Note: the PDK is modified. The flow below ran on IHP SG13G2 with a modified .lib file, in which the cells' delays, pin capacitances and power were randomly rescaled. The results are therefore not those of the original IHP SG13G2. The other PDK files (.lef, .gds, wire RC) are unchanged.

[src/rtl/pca_pkg.sv]
// Shared constants and elaboration helpers for the covariance (MEISSA) datapath blocks.
package pca_pkg;

  localparam int PCA_DATA_WIDTH = 8;
  localparam int PCA_LANE_W     = 2 * PCA_DATA_WIDTH;

  function automatic int clog2(input int n);
    int r;
    r = 0;
    for (int v = n - 1; v > 0; v = v >> 1) begin
      r = r + 1;
    end
    return r;
  endfunction

  // Product lane width for a given operand width.
  function automatic int lane_width(input int dw);
    return 2 * dw;
  endfunction

  // Tree levels plus the output/accumulator stage.
  function automatic int adder_pipe_stages(input int n);
    return clog2(n) + 1;
  endfunction

endpackage

[src/rtl/adder_tree_level.sv]
// One registered reduction level: IN_LANES unsigned lanes of IN_W bits become
// IN_LANES/2 lanes of IN_W+1 bits; valid/last travel alongside the data.
module adder_tree_level
  import pca_pkg::*;
#(
  parameter int IN_LANES = 2,
  parameter int IN_W     = PCA_LANE_W
) (
  input  logic                                  clk,
  input  logic                                  rst,
  input  logic                                  en,
  input  logic                                  in_valid,
  input  logic                                  in_last,
  input  logic [IN_LANES*IN_W-1:0]              in_data,
  output logic                                  out_valid,
  output logic                                  out_last,
  output logic [(IN_LANES/2)*(IN_W+1)-1:0]      out_data
);

  localparam int OUT_LANES = IN_LANES / 2;
  localparam int OUT_W     = IN_W + 1;

  logic                         valid_r;
  logic                         last_r;
  logic [OUT_LANES*OUT_W-1:0]   data_r;

  // Pairwise adds; the register holds whenever the pipeline is stalled.
  always_ff @(posedge clk or posedge rst) begin
    if (rst) begin
      valid_r <= 1'b0;
      last_r  <= 1'b0;
      data_r  <= '0;
    end else if (en) begin
      valid_r <= in_valid;
      last_r  <= in_last;
      for (int j = 0; j < OUT_LANES; j++) begin
        data_r[j*OUT_W +: OUT_W] <= OUT_W'(in_data[(2*j)*IN_W +: IN_W])
                                  + OUT_W'(in_data[(2*j+1)*IN_W +: IN_W]);
      end
    end
  end

  assign out_valid = valid_r;
  assign out_last  = last_r;
  assign out_data  = data_r;

endmodule

[src/rtl/pipelined_adder_tree.sv]
// Pipelined NUM_INPUTS-lane unsigned adder tree with optional in_last-framed
// accumulator and valid/ready handshakes on both sides.
module pipelined_adder_tree
  import pca_pkg::*;
#(
  parameter int DATA_WIDTH  = 8,
  parameter int NUM_INPUTS  = 8,
  parameter int ACCUMULATE  = 1,
  parameter int ACC_GUARD   = 8,
  localparam int ACC_W = (ACCUMULATE != 0) ? (2*DATA_WIDTH + clog2(NUM_INPUTS) + ACC_GUARD)
                                           : (2*DATA_WIDTH + clog2(NUM_INPUTS))
) (
  input  logic                              clk,
  input  logic                              rst,
  input  logic                              in_valid,
  output logic                              in_ready,
  input  logic [NUM_INPUTS*2*DATA_WIDTH-1:0] in_data,
  input  logic                              in_last,
  output logic                              out_valid,
  input  logic                              out_ready,
  output logic [ACC_W-1:0]                  out_sum,
  output logic                              out_ovf
);

  localparam int LANE_W = lane_width(DATA_WIDTH);
  localparam int LOG2N  = clog2(NUM_INPUTS);
  localparam int TREE_W = LANE_W + LOG2N;

  // All level outputs share one flat bus; these give each level's slice.
  function automatic int lvl_w(input int k);
    return (NUM_INPUTS >> (k + 1)) * (LANE_W + k + 1);
  endfunction

  function automatic int lvl_off(input int k);
    int s;
    s = 0;
    for (int i = 0; i < k; i++) begin
      s = s + lvl_w(i);
    end
    return s;
  endfunction

  localparam int BUS_W = lvl_off(LOG2N);

  logic               adv_s;
  logic               in_last_s;
  logic [BUS_W-1:0]   lvl_data_s;
  logic [LOG2N-1:0]   lvl_valid_s;
  logic [LOG2N-1:0]   lvl_last_s;
  logic [TREE_W-1:0]  tree_sum_s;
  logic               tree_valid_s;
  logic               tree_last_s;
  logic [ACC_W:0]     acc_sum_s;

  logic [ACC_W-1:0]   acc_r;
  logic               sticky_r;
  logic               out_valid_r;
  logic [ACC_W-1:0]   out_sum_r;
  logic               out_ovf_r;

  assign adv_s     = !out_valid_r || out_ready;
  assign in_ready  = adv_s && !rst;
  assign in_last_s = (ACCUMULATE != 0) ? in_last : 1'b0;

  for (genvar k = 0; k < LOG2N; k++) begin : g_lvl
    localparam int IN_LANES = NUM_INPUTS >> k;
    localparam int IN_W     = LANE_W + k;

    logic [IN_LANES*IN_W-1:0] lvl_in_s;
    logic                     lvl_valid_in_s;
    logic                     lvl_last_in_s;

    if (k == 0) begin : g_first
      assign lvl_in_s       = in_data;
      assign lvl_valid_in_s = in_valid;
      assign lvl_last_in_s  = in_last_s;
    end else begin : g_next
      assign lvl_in_s       = lvl_data_s[lvl_off(k-1) +: lvl_w(k-1)];
      assign lvl_valid_in_s = lvl_valid_s[k-1];
      assign lvl_last_in_s  = lvl_last_s[k-1];
    end

    adder_tree_level #(
      .IN_LANES (IN_LANES),
      .IN_W     (IN_W)
    ) u_level (
      .clk       (clk),
      .rst       (rst),
      .en        (adv_s),
      .in_valid  (lvl_valid_in_s),
      .in_last   (lvl_last_in_s),
      .in_data   (lvl_in_s),
      .out_valid (lvl_valid_s[k]),
      .out_last  (lvl_last_s[k]),
      .out_data  (lvl_data_s[lvl_off(k) +: lvl_w(k)])
    );
  end

  assign tree_sum_s   = lvl_data_s[lvl_off(LOG2N-1) +: TREE_W];
  assign tree_valid_s = lvl_valid_s[LOG2N-1];
  assign tree_last_s  = lvl_last_s[LOG2N-1];

  // Extra top bit of the add is the accumulator carry-out.
  assign acc_sum_s = {1'b0, acc_r} + (ACC_W+1)'(tree_sum_s);

  // Output stage: accumulator with sticky carry, or a plain result register.
  always_ff @(posedge clk or posedge rst) begin
    if (rst) begin
      acc_r       <= '0;
      sticky_r    <= 1'b0;
      out_valid_r <= 1'b0;
      out_sum_r   <= '0;
      out_ovf_r   <= 1'b0;
    end else if (adv_s) begin
      if (ACCUMULATE != 0) begin
        if (tree_valid_s && tree_last_s) begin
          out_sum_r   <= acc_sum_s[ACC_W-1:0];
          out_ovf_r   <= sticky_r | acc_sum_s[ACC_W];
          out_valid_r <= 1'b1;
          acc_r       <= '0;
          sticky_r    <= 1'b0;
        end else if (tree_valid_s) begin
          acc_r       <= acc_sum_s[ACC_W-1:0];
          sticky_r    <= sticky_r | acc_sum_s[ACC_W];
          out_valid_r <= 1'b0;
        end else begin
          out_valid_r <= 1'b0;
        end
      end else begin
        out_valid_r <= tree_valid_s;
        out_ovf_r   <= 1'b0;
        if (tree_valid_s) begin
          out_sum_r <= ACC_W'(tree_sum_s);
        end
      end
    end
  end

  assign out_valid = out_valid_r;
  assign out_sum   = out_sum_r;
  assign out_ovf   = out_ovf_r;

endmodule

[config.mk]
export PLATFORM = ihp-sg13g2
export DESIGN_NAME = pipelined_adder_tree
export DESIGN_NICKNAME = d
export VERILOG_FILES = /design/src/rtl/pca_pkg.sv /design/src/rtl/adder_tree_level.sv /design/src/rtl/pipelined_adder_tree.sv
export SDC_FILE = /design/constraint.sdc
export NUM_CORES = 1
export LEC_CHECK = 0
export BUFFER_PORTS_ARGS = -buffer_cell sg13g2_buf_2
export CORE_MARGIN = 18
export CORE_UTILIZATION = 45
export CTS_CLUSTER_SIZE = 5
export DETAILED_ROUTE_END_ITERATION = 6
export LIB_FILES = /design/modified/sg13g2_stdcell_typ_1p20V_25C.lib
export PLACE_DENSITY_LB_ADDON = 0.2
export SLEW_MARGIN = 20
export SYNTH_ARGS = -nofsm -noshare
export SYNTH_HDL_FRONTEND = slang
export SYNTH_SLANG_ARGS = --single-unit
[constraint.sdc]
create_clock -name clk -period 8.1 [get_ports clk]
set_clock_uncertainty 0.1 [all_clocks]
set_input_delay 0.405 -clock clk [delete_from_list [all_inputs] [get_ports clk]]
set_output_delay 0.405 -clock clk [all_outputs]
set_load 0.005 [all_outputs]
[ihp-sg13g2_excerpts/config.mk]
# Excerpt of ihp-sg13g2/config.mk
# A value set with ?= is a default, which the design's own settings replace.
export DONT_USE_CELLS += \
sg13g2_lgcp_1 \
sg13g2_sighold \
sg13g2_slgcp_1 \
sg13g2_dfrbp_2
export CORE_MARGIN ?= 17.5
export PLACE_DENSITY ?= 0.65
export MIN_ROUTING_LAYER    ?= Metal2
export MAX_ROUTING_LAYER    ?= Metal5
[ihp-sg13g2_excerpts/tech.lef]
# Excerpt of ihp-sg13g2/lef/sg13g2_tech.lef
LAYER Metal1
  TYPE ROUTING ;
  DIRECTION HORIZONTAL ;
  PITCH 0.42 ;
  WIDTH 0.16 ;
END Metal1
LAYER Metal2
  TYPE ROUTING ;
  DIRECTION VERTICAL ;
  PITCH 0.48 ;
  WIDTH 0.20 ;
END Metal2
LAYER Metal3
  TYPE ROUTING ;
  DIRECTION HORIZONTAL ;
  PITCH 0.42 ;
  WIDTH 0.20 ;
END Metal3
LAYER Metal4
  TYPE ROUTING ;
  DIRECTION VERTICAL ;
  PITCH 0.48 ;
  WIDTH 0.20 ;
END Metal4
LAYER Metal5
  TYPE ROUTING ;
  DIRECTION HORIZONTAL ;
  PITCH 0.42 ;
  WIDTH 0.20 ;
END Metal5
# Excerpt of ihp-sg13g2/lef/sg13g2_stdcell.lef
SITE CoreSite
  CLASS CORE ;
  SIZE 0.48 BY 3.78 ;
END CoreSite
[ihp-sg13g2_excerpts/setRC.tcl]
# Excerpt of ihp-sg13g2/setRC.tcl
# kohm/um and pF/um, for estimates until the routed wires are extracted.
set_layer_rc -layer Metal2 -resistance 2.53519E-03 -capacitance 1.69121E-04
set_layer_rc -layer Metal3 -resistance 1.54329E-03 -capacitance 1.82832E-04
set_layer_rc -layer Metal4 -resistance 6.31424E-04 -capacitance 1.66454E-04
set_layer_rc -layer Metal5 -resistance 6.84051E-04 -capacitance 8.57431E-05
set_wire_rc -signal -resistance 2.07259E-03 -capacitance 1.73072E-04
set_wire_rc -clock -resistance 2.48603E-03 -capacitance 1.44812E-04
[ihp-sg13g2_excerpts/modified/cells.lib]
/* Modified .lib (not the original IHP SG13G2 values) */
/* Excerpt of the modified library that the flow read. Cells: for some kinds of gate, the type with
   the most instances after synthesis (run 1). It also covers part of the worst setup path after
   synthesis (run 1). Delay tables are given for some arcs of that path, cut to the rows and columns
   near its slews and loads. Further tables are examples, with their first few index points only.
   Everything else is left out. */
/* /design/modified/sg13g2_stdcell_typ_1p20V_25C.lib (modified) */
library (sg13g2_stdcell_typ_1p20V_25C) {
  delay_model : table_lookup;
  capacitive_load_unit (1,pf);
  leakage_power_unit : "1pW";
  time_unit : "1ns";
  voltage_unit : "1V";
  nom_voltage : 1.2;
  power_lut_template (POWER_7x7ds1) {
    variable_1 : input_transition_time;
    variable_2 : total_output_net_capacitance;
  }
  lu_table_template (TIMING_DELAY_7x7ds1) {
    variable_1 : input_net_transition;
    variable_2 : total_output_net_capacitance;
  }
  power_lut_template (passive_POWER_7x1ds1) {
    variable_1 : input_transition_time;
  }
  cell (sg13g2_a21oi_1) {
    area : 9.072;
    cell_leakage_power : 100.74;
    pin (Y) {
      direction : "output";
      function : "!((A1*A2)+B1)";
      max_capacitance : 0.3;
      timing () {
        related_pin : "A1";
        timing_sense : negative_unate;
        timing_type : combinational;
        cell_fall (TIMING_DELAY_7x7ds1) {
          index_1 ("0.0186, 0.0966");
          index_2 ("0.001, 0.0234");
          values ( \
            "0.0418564, 0.142334", \
            "0.0727506, 0.186864" \
          );
        }
      }
    }
    pin (A1) {
      direction : "input";
      capacitance : 0.00262211;
      rise_capacitance : 0.00259775;
      fall_capacitance : 0.00264647;
    }
    pin (A2) {
      direction : "input";
      capacitance : 0.00265306;
      rise_capacitance : 0.00269336;
      fall_capacitance : 0.00261275;
    }
    pin (B1) {
      direction : "input";
      capacitance : 0.00250411;
      rise_capacitance : 0.00256546;
      fall_capacitance : 0.00244278;
    }
  }
  cell (sg13g2_and2_1) {
    area : 9.072;
    cell_leakage_power : 154.123;
    pin (X) {
      direction : "output";
      function : "(A*B)";
      max_capacitance : 0.3;
    }
    pin (A) {
      direction : "input";
      capacitance : 0.00216118;
      rise_capacitance : 0.00216271;
      fall_capacitance : 0.00215963;
    }
    pin (B) {
      direction : "input";
      capacitance : 0.0021557;
      rise_capacitance : 0.00220107;
      fall_capacitance : 0.00211033;
    }
  }
  cell (sg13g2_and4_1) {
    area : 14.5152;
    pin (X) {
      direction : "output";
      function : "(A*B*C*D)";
      max_capacitance : 0.3;
      timing () {
        related_pin : "C";
        timing_sense : positive_unate;
        timing_type : combinational;
        cell_rise (TIMING_DELAY_7x7ds1) {
          index_1 ("0.0186, 0.0966, 0.174");
          index_2 ("0.001, 0.0234, 0.039");
          values ( \
            "0.143818, 0.232026, 0.279853", \
            "0.173824, 0.262338, 0.310504", \
            "0.196695, 0.286426, 0.334722" \
          );
        }
      }
    }
    pin (A) {
      direction : "input";
      capacitance : 0.0020143;
      rise_capacitance : 0.00200294;
      fall_capacitance : 0.00202567;
    }
    pin (B) {
      direction : "input";
      capacitance : 0.00212142;
      rise_capacitance : 0.00215072;
      fall_capacitance : 0.00209211;
    }
    pin (C) {
      direction : "input";
      capacitance : 0.00211751;
      rise_capacitance : 0.00215472;
      fall_capacitance : 0.0020803;
    }
    pin (D) {
      direction : "input";
      capacitance : 0.00212428;
      rise_capacitance : 0.00216951;
      fall_capacitance : 0.00207903;
    }
  }
  cell (sg13g2_buf_1) {
    area : 7.2576;
    cell_leakage_power : 93.7694;
    pin (X) {
      direction : "output";
      function : "A";
      max_capacitance : 0.3;
    }
    pin (A) {
      direction : "input";
      capacitance : 0.00194652;
      rise_capacitance : 0.00197175;
      fall_capacitance : 0.00192128;
    }
  }
  cell (sg13g2_buf_2) {
    area : 9.072;
    pin (X) {
      direction : "output";
      function : "A";
      max_capacitance : 0.6;
      timing () {
        related_pin : "A";
        timing_sense : positive_unate;
        timing_type : combinational;
        cell_fall (TIMING_DELAY_7x7ds1) {
          index_1 ("0.0186, 0.0966, 0.174");
          index_2 ("0.001, 0.0468");
          values ( \
            "0.0854668, 0.171595", \
            "0.13626, 0.224209", \
            "0.169655, 0.26027" \
          );
        }
      }
    }
    pin (A) {
      direction : "input";
      capacitance : 0.00225256;
      rise_capacitance : 0.00229018;
      fall_capacitance : 0.00221495;
    }
  }
  cell (sg13g2_dfrbpq_1) {
    area : 48.9888;
    cell_leakage_power : 612.619;
    pin (Q) {
      direction : "output";
      function : "IQ";
      max_capacitance : 0.3;
      timing () {
        related_pin : "CLK";
        timing_sense : non_unate;
        timing_type : rising_edge;
        cell_fall (TIMING_DELAY_7x7ds1) {
          index_1 ("0.0186, 0.0966, 0.174");
          index_2 ("0.001, 0.0234, 0.039");
          values ( \
            "0.225256, 0.305312, 0.355847", \
            "0.280165, 0.360405, 0.41114", \
            "0.317078, 0.397276, 0.447956" \
          );
        }
      }
    }
    pin (CLK) {
      direction : "input";
      capacitance : 0.00238192;
      rise_capacitance : 0.00255364;
      fall_capacitance : 0.00218159;
      internal_power () {
        rise_power (passive_POWER_7x1ds1) {
          index_1 ("0.0186, 0.0966, 0.174");
          values ( \
            "0.00817463, 0.00788877, 0.00790831" \
          );
        }
      }
    }
    pin (D) {
      direction : "input";
      capacitance : 0.00122087;
      rise_capacitance : 0.0012122;
      fall_capacitance : 0.00122956;
    }
    pin (RESET_B) {
      direction : "input";
      capacitance : 0.00437453;
      rise_capacitance : 0.00438307;
      fall_capacitance : 0.00436741;
    }
    ff (IQ,IQN) {
      clear : "RESET_B'";
      clocked_on : "CLK";
      next_state : "D";
    }
  }
  cell (sg13g2_inv_1) {
    area : 5.4432;
    cell_leakage_power : 49.1425;
    pin (Y) {
      direction : "output";
      function : "!(A)";
      max_capacitance : 0.3;
      timing () {
        related_pin : "A";
        timing_sense : negative_unate;
        timing_type : combinational;
        cell_rise (TIMING_DELAY_7x7ds1) {
          index_1 ("0.0186, 0.0966, 0.174");
          index_2 ("0.001, 0.0234, 0.039");
          values ( \
            "0.0361939, 0.149419, 0.225521", \
            "0.0701068, 0.224187, 0.303322", \
            "0.0870484, 0.283413, 0.371777" \
          );
        }
      }
    }
    pin (A) {
      direction : "input";
      capacitance : 0.00217926;
      rise_capacitance : 0.00221859;
      fall_capacitance : 0.00213994;
    }
  }
  cell (sg13g2_mux2_1) {
    area : 18.144;
    cell_leakage_power : 184.754;
    pin (X) {
      direction : "output";
      function : "(!S*A0)+(S*A1)";
      max_capacitance : 0.3;
      timing () {
        related_pin : "A0";
        timing_sense : positive_unate;
        timing_type : combinational;
        cell_rise (TIMING_DELAY_7x7ds1) {
          index_1 ("0.0186, 0.0966");
          index_2 ("0.001, 0.0234");
          values ( \
            "0.115866, 0.219437", \
            "0.16795, 0.272008" \
          );
        }
      }
    }
    pin (A0) {
      direction : "input";
      capacitance : 0.00189077;
      rise_capacitance : 0.00191965;
      fall_capacitance : 0.00186189;
    }
    pin (A1) {
      direction : "input";
      capacitance : 0.00196153;
      rise_capacitance : 0.00199029;
      fall_capacitance : 0.00193278;
    }
    pin (S) {
      direction : "input";
      capacitance : 0.00343421;
      rise_capacitance : 0.00346568;
      fall_capacitance : 0.00340274;
    }
  }
  cell (sg13g2_nand2_1) {
    area : 7.2576;
    cell_leakage_power : 47.9349;
    pin (Y) {
      direction : "output";
      function : "!(A*B)";
      max_capacitance : 0.3;
    }
    pin (A) {
      direction : "input";
      capacitance : 0.00216445;
      rise_capacitance : 0.00219573;
      fall_capacitance : 0.00213317;
    }
    pin (B) {
      direction : "input";
      capacitance : 0.00223359;
      rise_capacitance : 0.00232202;
      fall_capacitance : 0.00214515;
    }
  }
  cell (sg13g2_nand3_1) {
    area : 9.072;
    pin (Y) {
      direction : "output";
      function : "!(A*B*C)";
      max_capacitance : 0.3;
      timing () {
        related_pin : "C";
        timing_sense : negative_unate;
        timing_type : combinational;
        cell_fall (TIMING_DELAY_7x7ds1) {
          index_1 ("0.0186, 0.0966, 0.174");
          index_2 ("0.001, 0.0234");
          values ( \
            "0.0851551, 0.286844", \
            "0.12351, 0.333407", \
            "0.148835, 0.372773" \
          );
        }
      }
    }
    pin (A) {
      direction : "input";
      capacitance : 0.00215983;
      rise_capacitance : 0.0021868;
      fall_capacitance : 0.00213285;
    }
    pin (B) {
      direction : "input";
      capacitance : 0.00225712;
      rise_capacitance : 0.00233618;
      fall_capacitance : 0.00217805;
    }
    pin (C) {
      direction : "input";
      capacitance : 0.00223438;
      rise_capacitance : 0.00232519;
      fall_capacitance : 0.00214357;
    }
  }
  cell (sg13g2_nor2_1) {
    area : 7.2576;
    cell_leakage_power : 86.2404;
    pin (Y) {
      direction : "output";
      function : "!(A+B)";
      max_capacitance : 0.3;
    }
    pin (A) {
      direction : "input";
      capacitance : 0.00276702;
      rise_capacitance : 0.00274108;
      fall_capacitance : 0.00279295;
    }
    pin (B) {
      direction : "input";
      capacitance : 0.00265634;
      rise_capacitance : 0.00272342;
      fall_capacitance : 0.00258926;
    }
  }
  cell (sg13g2_nor4_2) {
    area : 21.7728;
    pin (Y) {
      direction : "output";
      function : "!(A+B+C+D)";
      max_capacitance : 0.6;
      timing () {
        related_pin : "B";
        timing_sense : negative_unate;
        timing_type : combinational;
        cell_fall (TIMING_DELAY_7x7ds1) {
          index_1 ("0.0186, 0.0966");
          index_2 ("0.001, 0.0468");
          values ( \
            "0.0506891, 0.148156", \
            "0.107251, 0.232619" \
          );
        }
      }
    }
    pin (A) {
      direction : "input";
      capacitance : 0.00524058;
      rise_capacitance : 0.00518004;
      fall_capacitance : 0.00530111;
    }
    pin (B) {
      direction : "input";
      capacitance : 0.00520262;
      rise_capacitance : 0.00518683;
      fall_capacitance : 0.00521839;
    }
    pin (C) {
      direction : "input";
      capacitance : 0.00516157;
      rise_capacitance : 0.00518714;
      fall_capacitance : 0.00513601;
    }
    pin (D) {
      direction : "input";
      capacitance : 0.00503591;
      rise_capacitance : 0.005204;
      fall_capacitance : 0.00486783;
    }
  }
  cell (sg13g2_o21ai_1) {
    area : 9.072;
    cell_leakage_power : 143.103;
    pin (Y) {
      direction : "output";
      function : "!((A1+A2)*B1)";
      max_capacitance : 0.3;
      timing () {
        related_pin : "A1";
        timing_sense : negative_unate;
        timing_type : combinational;
        cell_rise (TIMING_DELAY_7x7ds1) {
          index_1 ("0.0186, 0.0966");
          index_2 ("0.001, 0.0234");
          values ( \
            "0.0748625, 0.250462", \
            "0.10679, 0.286756" \
          );
        }
      }
      internal_power () {
        related_pin : "B1";
        rise_power (POWER_7x7ds1) {
          index_1 ("0.0186, 0.0966, 0.174");
          index_2 ("0.001, 0.0234, 0.039");
          values ( \
            "0.00177792, 0.00231708, 0.00230907", \
            "0.00161691, 0.00206929, 0.0021102", \
            "0.00177258, 0.00191743, 0.00206058" \
          );
        }
      }
    }
    pin (A1) {
      direction : "input";
      capacitance : 0.00337155;
      rise_capacitance : 0.00346418;
      fall_capacitance : 0.00327892;
    }
    pin (A2) {
      direction : "input";
      capacitance : 0.0033406;
      rise_capacitance : 0.00352754;
      fall_capacitance : 0.00315366;
    }
    pin (B1) {
      direction : "input";
      capacitance : 0.00320963;
      rise_capacitance : 0.00329962;
      fall_capacitance : 0.00311964;
    }
  }
  cell (sg13g2_or2_1) {
    area : 9.072;
    cell_leakage_power : 127.533;
    pin (X) {
      direction : "output";
      function : "(A+B)";
      max_capacitance : 0.3;
      timing () {
        related_pin : "A";
        timing_sense : positive_unate;
        timing_type : combinational;
        cell_fall (TIMING_DELAY_7x7ds1) {
          index_1 ("0.0186, 0.0966");
          index_2 ("0.001, 0.0234");
          values ( \
            "0.174329, 0.295867", \
            "0.229525, 0.352609" \
          );
        }
      }
    }
    pin (A) {
      direction : "input";
      capacitance : 0.00175281;
      rise_capacitance : 0.0017461;
      fall_capacitance : 0.00175951;
    }
    pin (B) {
      direction : "input";
      capacitance : 0.00163096;
      rise_capacitance : 0.00166776;
      fall_capacitance : 0.00159414;
    }
  }
  cell (sg13g2_xnor2_1) {
    area : 14.5152;
    cell_leakage_power : 157.761;
    pin (Y) {
      direction : "output";
      function : "!(A^B)";
      max_capacitance : 0.3;
      timing () {
        related_pin : "A";
        timing_sense : non_unate;
        timing_type : combinational;
        cell_rise (TIMING_DELAY_7x7ds1) {
          index_1 ("0.0186, 0.0966, 0.174");
          index_2 ("0.001, 0.0234, 0.039");
          values ( \
            "0.0679951, 0.233019, 0.345434", \
            "0.102422, 0.273229, 0.386099", \
            "0.123809, 0.307959, 0.421804" \
          );
        }
      }
      internal_power () {
        related_pin : "B";
        rise_power (POWER_7x7ds1) {
          index_1 ("0.0186, 0.0966, 0.174");
          index_2 ("0.001, 0.0234");
          values ( \
            "0.00803421, 0.00800082", \
            "0.00769364, 0.00785287", \
            "0.00769928, 0.00786695" \
          );
        }
      }
    }
    pin (A) {
      direction : "input";
      capacitance : 0.00550935;
      rise_capacitance : 0.00554188;
      fall_capacitance : 0.00547683;
    }
    pin (B) {
      direction : "input";
      capacitance : 0.00498654;
      rise_capacitance : 0.00500742;
      fall_capacitance : 0.00496567;
    }
  }
}
# results with the modified .lib
Word-level counts from Yosys, hierarchy flattened
Index checks and enable logic that the tools add are counted.
{"block": "classes", "n_bitwise": 1, "n_reduce_logical": 8, "addsub": 8, "n_mux": 5}
{"cell": "16-bit by 16-bit adder with 17-bit output", "n": 4}
{"cell": "27-bit two-way mux", "n": 2}
{"cell": "17-bit by 17-bit adder with 18-bit output", "n": 2}
{"cell": "27-bit by 19-bit adder with 28-bit output", "n": 1}
{"cell": "18-bit by 18-bit adder with 19-bit output", "n": 1}
{"cell": "2-bit AND reduction", "n": 2}
{"cell": "1-bit two-way mux", "n": 3}
{"cell": "1-bit logical AND", "n": 2}
{"cell": "1-bit logical NOT", "n": 2}
{"cell": "2-bit nonzero test", "n": 1}
{"cell": "1-bit logical OR", "n": 1}
{"cell": "1-bit bitwise OR", "n": 1}
{"block": "totals", "wordCells": 36, "output_inout_bits": 30, "inputBits": 133, "regBits": 186}

Longest topological paths before layout
Gate-level depths: netlist (run 1).
{"block": "depth", "word_depth": 4, "depth_mapped": 19, "mapped_depth_nobuf": 13}

By module
From an unflattened synthesis (run 1), not the netlist that was laid out.
{"block": "hier_totals", "hier_cells": 1644, "hier_area_um2": 24386.3}
{"mod": "adder_tree_level (g_lvl[0].u_level)", "instances": 1, "cells_per_inst": 670, "area_each_um2": 9721.1}
{"mod": "pipelined_adder_tree", "instances": 1, "cells_per_inst": 441, "area_each_um2": 6689.5}
{"mod": "adder_tree_level (g_lvl[1].u_level)", "instances": 1, "cells_per_inst": 342, "area_each_um2": 5110.9}
{"mod": "adder_tree_level (g_lvl[2].u_level)", "instances": 1, "cells_per_inst": 191, "area_each_um2": 2864.7}

Worst setup path after synthesis (run 1)
Ideal clock, no wire load.
{"block": "synth_path", "kind": "reg2reg", "start": "reg g_lvl[0].u_level.data_r[3]", "end": "reg g_lvl[1].u_level.data_r[17]", "path_stages_with_launch": 19, "path_buffers": 5, "path_slack_ns": 5.209, "required_time_ns": 7.797, "setup_ns": 0.203, "period_less_slack_ns": 2.891, "arrival_time_ns": 2.588, "cell_sequence": "dfrbpq_1 buf_4 or2_1 a21o_1 a221oi_1 buf_4 a21o_1 buf_4 nand3_1 buf_2 a22oi_1 and4_1 nor4_2 a21oi_1 a21o_1 buf_4 a21oi_1 a221oi_1 a221oi_1"}
{"block": "synth_between", "elab_chain_len": 1}
{"element": "start, declared", "line": "adder_tree_level.sv:25", "rtl": "logic [OUT_LANES*OUT_W-1:0] data_r;"}
{"element": "start signal, assigned by index", "line": "adder_tree_level.sv:37", "rtl": "data_r[j*OUT_W +: OUT_W] <= OUT_W'(in_data[(2*j)*IN_W +: IN_W])"}
{"element": "17-bit by 17-bit adder with 18-bit output", "line": "adder_tree_level.sv:38", "rtl": "+ OUT_W'(in_data[(2*j+1)*IN_W +: IN_W]);"}
{"element": "end signal, assigned by index", "line": "adder_tree_level.sv:37"}
{"element": "end, declared", "line": "adder_tree_level.sv:25"}
No other way between the ends.
A chain may end at the register's enable or synchronous reset.

Final worst setup path (run 1)
{"block": "layout_path", "start": "reg acc_r[1]", "end": "reg acc_r[25]"}
{"block": "layout_between", "elab_chain_len": 3}
{"element": "start, declared", "line": "pipelined_adder_tree.sv:55", "rtl": "logic [ACC_W-1:0] acc_r;"}
{"element": "start signal, assigned", "line": "pipelined_adder_tree.sv:123", "rtl": "acc_r <= acc_sum_s[ACC_W-1:0];"}
{"element": "27-bit by 19-bit adder with 28-bit output", "line": "pipelined_adder_tree.sv:104", "rtl": "assign acc_sum_s = {1'b0, acc_r} + (ACC_W+1)'(tree_sum_s);"}
{"element": "27-bit two-way mux", "line": "pipelined_adder_tree.sv:122", "rtl": "end else if (tree_valid_s) begin"}
{"element": "27-bit two-way mux", "line": "pipelined_adder_tree.sv:116", "rtl": "if (tree_valid_s && tree_last_s) begin"}
No other way between the ends. The select of a mux whose other input is x is not followed.

The excerpt's cells in the synthesized netlist (run 1)
{"lib_cell": "nand2_1", "n": 226, "area_um2": 1640.2}
{"lib_cell": "xnor2_1", "n": 211, "area_um2": 3062.7}
{"lib_cell": "buf_1", "n": 209, "area_um2": 1516.8}
{"lib_cell": "o21ai_1", "n": 192, "area_um2": 1741.8}
{"lib_cell": "dfrbpq_1", "n": 186, "area_um2": 9111.9}
{"lib_cell": "nor2_1", "n": 166, "area_um2": 1204.8}
{"lib_cell": "a21oi_1", "n": 117, "area_um2": 1061.4}
{"lib_cell": "inv_1", "n": 47, "area_um2": 255.8}
{"lib_cell": "and2_1", "n": 39, "area_um2": 353.8}
{"lib_cell": "buf_2", "n": 29, "area_um2": 263.1}
{"lib_cell": "or2_1", "n": 29, "area_um2": 263.1}
{"lib_cell": "nand3_1", "n": 21, "area_um2": 190.5}
{"lib_cell": "mux2_1", "n": 10, "area_um2": 181.4}
{"lib_cell": "nor4_2", "n": 5, "area_um2": 108.9}
{"lib_cell": "and4_1", "n": 4, "area_um2": 58.1}
{"lib_cell": "other types (19)", "n": 288, "area_um2": 3729.3}
{"lib_cell": "total", "n": 1779, "area_um2": 24743.7}

Worst setup path after synthesis (run 1), arc by arc
Ideal clock, no wire load.
{"block": "synth_path_start", "kind": "reg2reg", "launch_clock_arrival_ns": 0.0000}
{"lib_cell": "dfrbpq_1", "pins": "CLK->Q", "edges": "rise->fall", "input_slew_ns": 0.0000, "load_pF": 0.0030, "arc_delay_ns": 0.2195}
{"lib_cell": "buf_4", "pins": "A->X", "edges": "fall->fall", "input_slew_ns": 0.0298, "load_pF": 0.0137, "arc_delay_ns": 0.1072}
{"lib_cell": "or2_1", "pins": "A->X", "edges": "fall->fall", "input_slew_ns": 0.0364, "load_pF": 0.0050, "arc_delay_ns": 0.2090}
{"lib_cell": "a21o_1", "pins": "A2->X", "edges": "fall->fall", "input_slew_ns": 0.0644, "load_pF": 0.0050, "arc_delay_ns": 0.1384}
{"lib_cell": "a221oi_1", "pins": "A2->Y", "edges": "fall->rise", "input_slew_ns": 0.0357, "load_pF": 0.0033, "arc_delay_ns": 0.1547}
{"lib_cell": "buf_4", "pins": "A->X", "edges": "rise->rise", "input_slew_ns": 0.1189, "load_pF": 0.0130, "arc_delay_ns": 0.1835}
{"lib_cell": "a21o_1", "pins": "A1->X", "edges": "rise->rise", "input_slew_ns": 0.0488, "load_pF": 0.0033, "arc_delay_ns": 0.1081}
{"lib_cell": "buf_4", "pins": "A->X", "edges": "rise->rise", "input_slew_ns": 0.0320, "load_pF": 0.0125, "arc_delay_ns": 0.1225}
{"lib_cell": "nand3_1", "pins": "C->Y", "edges": "rise->fall", "input_slew_ns": 0.0429, "load_pF": 0.0022, "arc_delay_ns": 0.1082}
{"lib_cell": "buf_2", "pins": "A->X", "edges": "fall->fall", "input_slew_ns": 0.0792, "load_pF": 0.0086, "arc_delay_ns": 0.1394}
{"lib_cell": "a22oi_1", "pins": "A1->Y", "edges": "fall->rise", "input_slew_ns": 0.0401, "load_pF": 0.0065, "arc_delay_ns": 0.1001}
{"lib_cell": "and4_1", "pins": "C->X", "edges": "rise->rise", "input_slew_ns": 0.1002, "load_pF": 0.0052, "arc_delay_ns": 0.1914}
{"lib_cell": "nor4_2", "pins": "B->Y", "edges": "rise->fall", "input_slew_ns": 0.0525, "load_pF": 0.0081, "arc_delay_ns": 0.0924}
{"lib_cell": "a21oi_1", "pins": "A1->Y", "edges": "fall->rise", "input_slew_ns": 0.0963, "load_pF": 0.0074, "arc_delay_ns": 0.1186}
{"lib_cell": "a21o_1", "pins": "A1->X", "edges": "rise->rise", "input_slew_ns": 0.0950, "load_pF": 0.0033, "arc_delay_ns": 0.1306}
{"lib_cell": "buf_4", "pins": "A->X", "edges": "rise->rise", "input_slew_ns": 0.0330, "load_pF": 0.0123, "arc_delay_ns": 0.1230}
{"lib_cell": "a21oi_1", "pins": "A1->Y", "edges": "rise->fall", "input_slew_ns": 0.0427, "load_pF": 0.0080, "arc_delay_ns": 0.0843}
{"lib_cell": "a221oi_1", "pins": "A2->Y", "edges": "fall->rise", "input_slew_ns": 0.0801, "load_pF": 0.0027, "arc_delay_ns": 0.1670}
{"lib_cell": "a221oi_1", "pins": "B2->Y", "edges": "rise->fall", "input_slew_ns": 0.1119, "load_pF": 0.0012, "arc_delay_ns": 0.0902}
{"block": "synth_capture", "arrival_time_ns": 2.5880, "required_time_ns": 7.7974, "path_slack_ns": 5.2094}

# results with the modified .lib
==> results.json, run 1 <==
{
  "core_area_sq_um": 54000,
  "path_clk_slew_ns": 0.04,
  "clock-sinks": 186,
  "yosysUniqueCellTypes": 34,
  "drc": 0,
  "max-vdd-ir-drop_mv": 3.98,
  "areaGrowthSynthToFinish_pct": 5.49,
  "fin_crit_sh_pct": 39.7,
  "clk_latency_ns": 0.52,
  "post-cts-setup-buffers": 0,
  "grt_pass1_vias": 11100,
  "nFillCells": 3268,
  "clockBufferDepth": 3,
  "cellLeakagePower_nw": 1390,
  "yosysSeqAreaShare_pct": 36.8,
  "syn_avg_cell_area_sq_um": 13.9,
  "htree_levels": 5,
  "power_density_nw_per_um2": 148,
  "ant_nets": 0,
  "die_h_microns": 270,
  "cts.repair.resized": 0,
  "drive_gt1_share_pct": 13.5,
  "final.setup.worst_slack_ns": 4.88,
  "taps": 0,
  "wire_per_inst_microns": 22.9,
  "initialDrtViolationCount": 372,
  "yosysTopAreaCellShare_pct": 36.8,
  "fp-row-count": 61,
  "synth_largest_area_cell": "dfrbpq_1",
  "hold_path.class": "input pin to flip-flop",
  "cts_made_buffers": 49,
  "drt_wl_total_mm": 41.6,
  "ys_warn_count": 1,
  "setup_violations": 0,
  "violations": "fanout limit",
  "cts_tree": "built",
  "drv_cap": 0,
  "drtPass1Iterations": 4,
  "endpoint_kind": "flip-flop",
  "fin_nets": 1946,
  "maxSlewHeadroom_pct": 83.1,
  "synth-seq-cells": 186,
  "pre_cts_ws_ns": 4.77,
  "io_buffers": 162,
  "worst_pin_slew_ns": 0.424,
  "grtUsageTotal_pct": 7.51,
  "io_pins": 163,
  "drv_fanout": 1,
  "synth_flop_cell": "dfrbpq_1",
  "status": "finished, violations left",
  "hold_violations": 0,
  "start_kind": "flip-flop",
  "dieWidth_microns": 270,
  "drv_slew": 0,
  "gr-total-overflow": 0,
  "die_area_sq_um": 73200,
  "fmax_mhz": 311,
  "antennaDiodeCount": 0,
  "postCtsHoldBufs": 0,
  "routabilityCongestion": 0.531,
  "syn_inst": 1779,
  "arrival_ns": 3.48,
  "via_count": 10700,
  "antenna_found_initial": 0,
  "cts_root_buf": "buf_8",
  "rsz0062_at_grt": "false",
  "via_per_inst": 5.92,
  "syn_nets": 1912,
  "dpl.hpwl_mm": 33.5,
  "grt_max_degree": 17,
  "period_needed_ns": 3.22,
  "grt_pass1_wl_mm": 67.6,
  "syn_area_sq_um": 24700,
  "setup-tns-final_ns": 0,
  "rrSetupSlack_ns": 4.88,
  "synthTopCellsByArea": "dfrbpq_1 37%, xnor2_1 12%, o21ai_1 7.0%",
  "crit_required_ns": 8.36,
  "worstPathMaxFanout": 6,
  "initial_utilization_pct": 45.8,
  "critical_path_class": "flip-flop to flip-flop"
}
registers in the layout, summed over array words and instances (netlist names):
register / flops
sticky_r: 1
g_lvl.u_level.out_last: 3
g_lvl.u_level.out_valid: 3
out_valid: 1
acc_r: 27
g_lvl.u_level.out_data: 123
out_sum: 27
out_ovf: 1
final timing paths:
kind	from	to	depth (start not counted)
min in group asynchronous	rst	g_lvl[0].u_level.out_data[26]	2
max in group asynchronous	rst	out_sum[3]	9
max	acc_r[1]	acc_r[25]	13
max reg2reg	acc_r[1]	acc_r[25]	13
min	in_last	g_lvl[0].u_level.out_last	2
min reg2reg	out_sum[26]	out_sum[26]	2
synthesized netlist by cell type (11+ instances only):
cell type	n
nand3_1	21
or2_1	29
dfrbpq_1	186
a21oi_1	117
inv_1	47
xnor2_1	211
buf_1	209
buf_2	29
buf_8	11
and2_1	39
nand2b_1	11
buf_4	19
o21ai_1	192
nor3_1	29
a221oi_1	19
xor2_1	60
or3_1	17
a22oi_1	29
nand2_1	226
a21o_1	42
nor2_1	166
layer usage:
metal / GRT usage (%) / wire [microns] / part of all wire (%) / vias to the layer above
Metal4: 0.0352 / 488 / 1.2 / 2
Metal1: - / - / - / 5923
Metal2: 17.9 / 22100 / 53 / 4732
Metal5: 0 / 57 / 0.14 / -
Metal3: 12.6 / 18900 / 46 / 91
layout make-up:
class	count	area, sq um	area share [%]
flip-flops and latches	186	9110	34.9
multi-input cells	1277	13100	50.0
clock buffers	55	1560	5.97
repair buffers	251	2120	8.10
inverters	48	263	1.01
placed cells by master (no fill, tap or decap), types with 2 or more instances in the layout:
cell,n
xnor2_1,211
a21oi_1,117
buf_16,16
nand3b_1,2
buf_8,33
and2_1,39
xor2_1,60
or2_1,29
inv_1,47
nor3_1,29
a21o_1,42
nor3_2,8
and4_1,4
o21ai_1,192
a21oi_2,6
nand2b_1,11
mux2_1,10
a22oi_1,29
buf_2,168
nand2_1,226
nor2b_1,9
and3_1,7
nor4_1,10
a221oi_1,19
nor4_2,5
buf_1,89
nand3_1,21
or3_1,17
nand2_2,2
nor2_2,5
nor2_1,166
dfrbpq_1,186
logic make-up after synthesis:
logic type,share of synthesized area (%)
buf+inv,10.4
simple gates,19.9
compound gates,16.2
flops,36.8
mux,0.733
xor+xnor,15.9
worst max-delay path: stages (launching register included):
cell	delay [ns]
dfrbpq_1	0.35
nor2_1	0.16
nor3_2	0.23
a221oi_1	0.12
o21ai_1	0.19
a21o_1	0.18
and3_1	0.16
o21ai_1	0.11
a21oi_2	0.13
a22oi_1	0.19
nor3_2	0.43
nand3_1	0.36
nor3_2	0.23
a21o_1	0.11
per-stage QoR:
stage | hold slack, ns | total power [mW] | std cells | cell area (sq um) | util, %
CTS | 0.0449 | 3.89 | 1817 | 26100 | 48.3
global route | 0.0446 | 4.17 | 1817 | 26100 | 48.3
floorplan | 0.275 | 2.91 | 1779 | 24700 | -
detailed placement | 0.300 | 3.19 | 1762 | 24500 | 45.4
finish | 0.0717 | 3.86 | 1817 | 26100 | 48.3
global placement | 0.293 | 3.15 | 1762 | 24500 | 45.4
report_power, final:
| group | total [mW] | switching [mW] | internal [mW] |
|---|---|---|---|
| combinational | 1.57 | 0.866 | 0.703 |
| sequential | 1.60 | 0.270 | 1.33 |
| clock | 0.684 | 0.262 | 0.421 |
| total | 3.86 | 1.40 | 2.46 |
(Power assumes the default switching activity.)
==> run 2, diff against run 1 <==
==> constraint.sdc (replaced) <==
create_clock -name clk -period 3.3 [get_ports clk]
set_clock_uncertainty 0.1 [all_clocks]
set_input_delay 0.165 -clock clk [delete_from_list [all_inputs] [get_ports clk]]
set_output_delay 0.165 -clock clk [all_outputs]
set_load 0.005 [all_outputs]
# results with the modified .lib
==> run 2 against run 1 <==
Compared with the run above: the flow still finishes with violations (fanout limit); sequential power rose by 140%; die area unchanged; sequential share of layout area fell by 3.0 points; design area rose by 9.5%; global-route usage increased by 0.34 points; cell count rose by 8.8%; total power increased by 150%; flip-flop and latch count did not move; core utilization is 4.6 points higher; setup slack worse by 4.7 ns; largest power group is now combinational logic.
==> results.json, run 2 (synthesized netlist as in run 1, its figures left out) <==
{
  "status": "finished, violations left",
  "violations": "fanout limit",
  "worst_path_max_delay_cell": "dlygate4sd3_1",
  "critPathMostFrequentCell": "a21oi_1",
  "cts_made_buffers": 49,
  "worst_pin_slew_ns": 0.898,
  "via_count": 11400,
  "mostFrequentLayoutCells": "226 x nand2_1, 211 x xnor2_1, 192 x o21ai_1",
  "antennaDiodeCount": 0,
  "dieWidth_microns": 270,
  "io_buffers": 162,
  "initial_utilization_pct": 45.8,
  "taps": 0,
  "multi_input_area_sq_um": 13100,
  "fmax_mhz": 324,
  "dpl.hpwl_mm": 33.4,
  "start_kind": "input pin",
  "cts_tree": "built",
  "power_density_nw_per_um2": 336,
  "fin_crit_sh_pct": 93.5,
  "arrival_ns": 3.33,
  "wl_metal4_microns": 964,
  "core_area_sq_um": 54000,
  "max_stage_delay_ns": 0.55,
  "crit_required_ns": 3.54,
  "hold_violations": 0,
  "via_per_inst": 5.79,
  "seqCellArea_sq_um": 9110,
  "max-vdd-ir-drop_mv": 12.3,
  "hold_path.class": "input pin to flip-flop",
  "drc": 0,
  "drive_gt1_share_pct": 13.0,
  "maxSlewHeadroom_pct": 64.2,
  "wire_per_inst_microns": 22.2,
  "drtPass1Iterations": 5,
  "drv_slew": 0,
  "clockBufferDepth": 3,
  "endpoint_kind": "flip-flop",
  "rsz0062_at_grt": "true",
  "clk_latency_ns": 0.52,
  "ant_nets": 0,
  "drv_cap": 0,
  "fp-row-count": 61,
  "setup-tns-final_ns": 0,
  "whs_ns": 0.0272,
  "drt_wl_total_mm": 43.8,
  "initialDrtViolationCount": 455,
  "grt_pass1_wl_mm": 71.0,
  "nFillCells": 3083,
  "clock-sinks": 186,
  "io_pins": 163,
  "htree_levels": 5,
  "fin_nets": 2105,
  "period_needed_ns": 3.08,
  "worstPathMaxFanout": 7,
  "die_area_sq_um": 73200,
  "grt_pass1_vias": 11700,
  "cp_cell_sequence": "dlygate4sd3_1 -> buf_2 -> a22oi_1 -> nand2_1 -> nor4_1 -> or3_1 -> nor3_2 -> nand3_1 -> and3_1 -> nor2_1 -> o21ai_1 -> a21oi_1 -> a21oi_1 -> xnor2_1 -> dlygate4sd3_1 -> a21oi_1",
  "setup_violations": 0,
  "antenna_found_initial": 0,
  "die_h_microns": 270,
  "grtUsageTotal_pct": 7.85,
  "final_common_cell": "nand2_1",
  "cellLeakagePower_nw": 1330,
  "gr-total-overflow": 0,
  "critical_path_class": "input pin to flip-flop",
  "cts_root_buf": "buf_8",
  "areaGrowthSynthToFinish_pct": 15.5,
  "routabilityCongestion": 0.534,
  "path_clk_slew_ns": 0.04,
  "routedLengthmetal2_mm": 23.7,
  "largest_reg_flops": 123,
  "drv_fanout": 1,
  "metal3WireLength_mm": 19.1,
  "grt_max_degree": 17
}
-- run 2: area by class of cell --
class	instances	area share, %
Timing Repair Buffer	410	16.0
Clock buffer	55	5.45
Inverter	48	0.927
Sequential cell	186	31.9
Multi-Input combinational cell	1277	45.7
-- run 2: worst max-delay path, delay by kind of cell --
family / cells / cell delay, ns
xor gates and xnor gates: 1 / 0.14
AOI/OAI and AO/OA: 5 / 0.55
and+or+nand+nor: 7 / 1.31
buffers and inverters: 3 / 1.17
-- run 2: power breakdown --
part / internal (mW) / switching [mW]
clock: 1.03 / 0.642
combinational: 1.86 / 2.16
sequential: 3.27 / 0.639
total: 6.17 / 3.44
-- run 2: path summary, 6_finish.rpt --
check                             from                       endpoint  slack, ns  depth (start not counted)
max                        in_data[71]  g_lvl[0].u_level.out_data[49]       0.22                         16
max in group asynchronous          rst  g_lvl[0].u_level.out_data[58]       1.50                          7
min                        in_data[67]  g_lvl[0].u_level.out_data[38]       0.03                          4
min reg2reg                out_sum[26]                    out_sum[26]       0.30                          2
max reg2reg                  out_valid  g_lvl[0].u_level.out_data[50]       0.24                          6
min in group asynchronous          rst  g_lvl[0].u_level.out_data[20]       0.52                          3
-- run 2: repair_timing --
item	in CTS	in global routing
setup buffers	0	6
hold buffers	142	0
setup endpoints to repair	0	6
hold endpoints to repair	68	0
gates resized for setup	0	1
-- run 2: layer usage --
metal	GRT usage (%)	vias up	part of all wire, %
Metal5	0	-	0.055
Metal4	0.235	3	2.2
Metal3	12.5	133	44
Metal2	19.3	5038	54
Metal1	-	6262	-
-- run 2: metrics by stage --
stage / util [%] / worst slack (ns) / total power [mW] / instance area (sq um) / cells
after global placement: 45.6 / 0.353 / 7.73 / 24600 / 1773
after detailed placement: 45.6 / 0.237 / 7.83 / 24600 / 1773
after CTS: 52.8 / 0.0666 / 9.66 / 28500 / 1970
after floorplan: - / 0.133 / 7.10 / 24700 / 1779
final: 52.9 / 0.215 / 9.61 / 28600 / 1976
after global routing: 52.9 / -0.0524 / 10.4 / 28600 / 1976
==> run 3, diff against run 2 <==
--- a/config.mk
+++ b/config.mk
@@ -5,11 +5,11 @@
 export SDC_FILE = /design/constraint.sdc
 export NUM_CORES = 1
 export LEC_CHECK = 0
-export BUFFER_PORTS_ARGS = -buffer_cell sg13g2_buf_2
 export CORE_MARGIN = 18
-export CORE_UTILIZATION = 45
+export CORE_UTILIZATION = 43
 export CTS_CLUSTER_SIZE = 5
 export DETAILED_ROUTE_END_ITERATION = 6
+export DONT_BUFFER_PORTS = 1
 export LIB_FILES = /design/modified/sg13g2_stdcell_typ_1p20V_25C.lib
 export PLACE_DENSITY_LB_ADDON = 0.2
 export SLEW_MARGIN = 20
==> constraint.sdc (replaced) <==
create_clock -name clk -period 3.29 [get_ports clk]
set_clock_uncertainty 0.1 [all_clocks]
set_input_delay 0.1645 -clock clk [delete_from_list [all_inputs] [get_ports clk]]
set_output_delay 0.1645 -clock clk [all_outputs]
set_load 0.005 [all_outputs]
# results with the modified .lib
==> run 3 against run 2 <==
Compared with the run above: the flow still finishes with violations (fanout limit); critical path depth down 1; total power hardly changed; design area shrank 1.9%; die area rose by 4.0%; sequential share of layout area increased by 0.62 points; via count decreased by 1.6%; first-iteration DRC count is 2.9% higher; combinational power is 1% lower; hold slack lost 0.012 ns; register-to-register slack about the same; setup slack got worse by 0.14 ns; clock-buffer cell count stayed put.
==> results.json, run 3 (synthesized netlist as in run 1, its figures left out) <==
{
  "die_h_microns": 276,
  "clockBufferDepth": 3,
  "cellLeakagePower_nw": 1480,
  "antenna_found_initial": 0,
  "placed_area_sq_um": 23200,
  "setup_violations": 0,
  "htree_levels": 5,
  "status": "finished, violations left",
  "fin_util_pct": 49.1,
  "critical_path_class": "input pin to flip-flop",
  "power_density_nw_per_um2": 343,
  "dieWidth_microns": 276,
  "max-vdd-ir-drop_mv": 7.68,
  "drv_cap": 0,
  "fin_nets": 2006,
  "ant_nets": 0,
  "pre_cts_ws_ns": 0.291,
  "drv_fanout": 1,
  "core_area_sq_um": 57000,
  "routedLengthmetal2_mm": 23.9,
  "drtPass1Iterations": 4,
  "clk_latency_ns": 0.52,
  "mostFrequentLayoutCells": "226 x nand2_1, 211 x xnor2_1, 192 x o21ai_1",
  "arrival_ns": 3.45,
  "wire_per_inst_microns": 23.5,
  "endpoint_kind": "flip-flop",
  "largest_reg_flops": 123,
  "worst_pin_slew_ns": 0.694,
  "taps": 0,
  "fmax_mhz": 311,
  "rsz0062_at_grt": "true",
  "hold_violations": 0,
  "fin_crit_sh_pct": 97.8,
  "final_common_cell": "nand2_1",
  "io_pins": 163,
  "via_count": 11300,
  "cts_root_buf": "buf_8",
  "clock-sinks": 186,
  "routabilityCongestion": 0.536,
  "layoutNonFillerInstCount": 1877,
  "areaGrowthSynthToFinish_pct": 13.3,
  "worstPathMaxFanout": 3,
  "gr-total-overflow": 0,
  "via_per_inst": 5.99,
  "wl_metal4_microns": 525,
  "grtUsageTotal_pct": 7.53,
  "hold_path.class": "input pin to flip-flop",
  "grt_pass1_wl_mm": 70.9,
  "start_kind": "input pin",
  "metal3WireLength_mm": 19.7,
  "design_area_sq_um": 28000,
  "grt_pass1_vias": 11500,
  "maxSlewHeadroom_pct": 72.3,
  "drt_wl_total_mm": 44.1,
  "antennaDiodeCount": 0,
  "cts_made_buffers": 49,
  "initialDrtViolationCount": 468,
  "cts_tree": "built",
  "violations": "fanout limit",
  "drc": 0,
  "nFillCells": 3320,
  "dp_cells": 1619,
  "dpl.hpwl_mm": 33.0,
  "period_needed_ns": 3.22,
  "drv_slew": 0,
  "crit_required_ns": 3.52,
  "grt_max_degree": 17,
  "initial_utilization_pct": 43.4,
  "final.setup.worst_slack_ns": 0.0739,
  "drive_gt1_share_pct": 5.43,
  "fp-row-count": 63,
  "path_clk_slew_ns": 0.04,
  "die_area_sq_um": 76100,
  "io_buffers": 0
}
## run 3: changes by cell type in the layout (fill, tap and decap cells not counted), moves of 3 or more
cell / before / now
nor3_1: 28 / 25
a21oi_2: 6 / 9
buf_2: 178 / 9
nor3_2: 9 / 12
a21oi_1: 117 / 114
nor4_1: 10 / 4
dlygate4sd3_1: 142 / 182
nor4_2: 5 / 11
buf_1: 96 / 125
## run 3: worst max-delay path, cell delays in order
cell           delay [ns]
dlygate4sd3_1        0.53
or2_1                0.19
a221oi_1             0.12
o21ai_1              0.15
nand3_1              0.21
a22oi_1              0.23
nor4_2               0.17
nor4_2               0.27
buf_2                0.20
a21oi_2              0.08
a21o_1               0.14
o21ai_1              0.19
xnor2_1              0.17
dlygate4sd3_1        0.55
a21oi_1              0.06
## run 3: what timing repair did
item | 4_1_cts | 5_1_grt
hold buffers | 183 | 2
endpoints found under the setup margin | 0 | 15
hold endpoints to repair | 70 | 1
setup buffers | 0 | 20
resized for setup | 0 | 16
## run 3: worst paths after layout
| path | startpoint | endpoint | slack, ns | cells after the start |
|---|---|---|---|---|
| min in group asynchronous | rst | g_lvl[0].u_level.out_data[24] | 0.15 | 2 |
| worst max register to register | acc_r[1] | acc_r[24] | 0.24 | 14 |
| worst max-delay path | in_data[113] | g_lvl[0].u_level.out_data[65] | 0.07 | 15 |
| max in group asynchronous | rst | g_lvl[0].u_level.out_data[49] | 2.14 | 4 |
| worst min-delay path | out_ready | g_lvl[0].u_level.out_data[15] | 0.02 | 3 |
| worst min register to register | sticky_r | sticky_r | 0.31 | 2 |
## run 3: area by class of cell
type                            instances  area (sq um)  share of cell area (%)
Sequential cell                       186          9110                    32.5
Clock buffer                           55          1560                    5.56
Timing Repair Buffer                  311          3920                    14.0
Multi-Input combinational cell       1277         13200                    47.0
Inverter                               48           265                   0.945
## run 3: per-stage QoR
| stage | power, mW | hold slack, ns | TNS [ns] |
|---|---|---|---|
| floorplan | 7.13 | 0.243 | 0 |
| global placement | 7.66 | 0.258 | 0 |
| detailed placement | 7.74 | 0.256 | 0 |
| CTS | 9.68 | 0.00780 | 0 |
| global route | 10.4 | 0.0666 | -0.403 |
| finish | 9.62 | 0.0154 | 0 |
## run 3: power breakdown
part	internal (mW)	switching (mW)
logic	1.86	2.11
clock network	1.04	0.662
registers	3.28	0.665
total	6.18	3.43
## run 3: routing by layer
layer   vias to the layer above  track usage [%]  share of wire, %
Metal4                        2                0               1.2
Metal3                      128             12.4                45
Metal1                     6065                -                 -
Metal5                        -                0                 0
Metal2                     5057             18.4                54
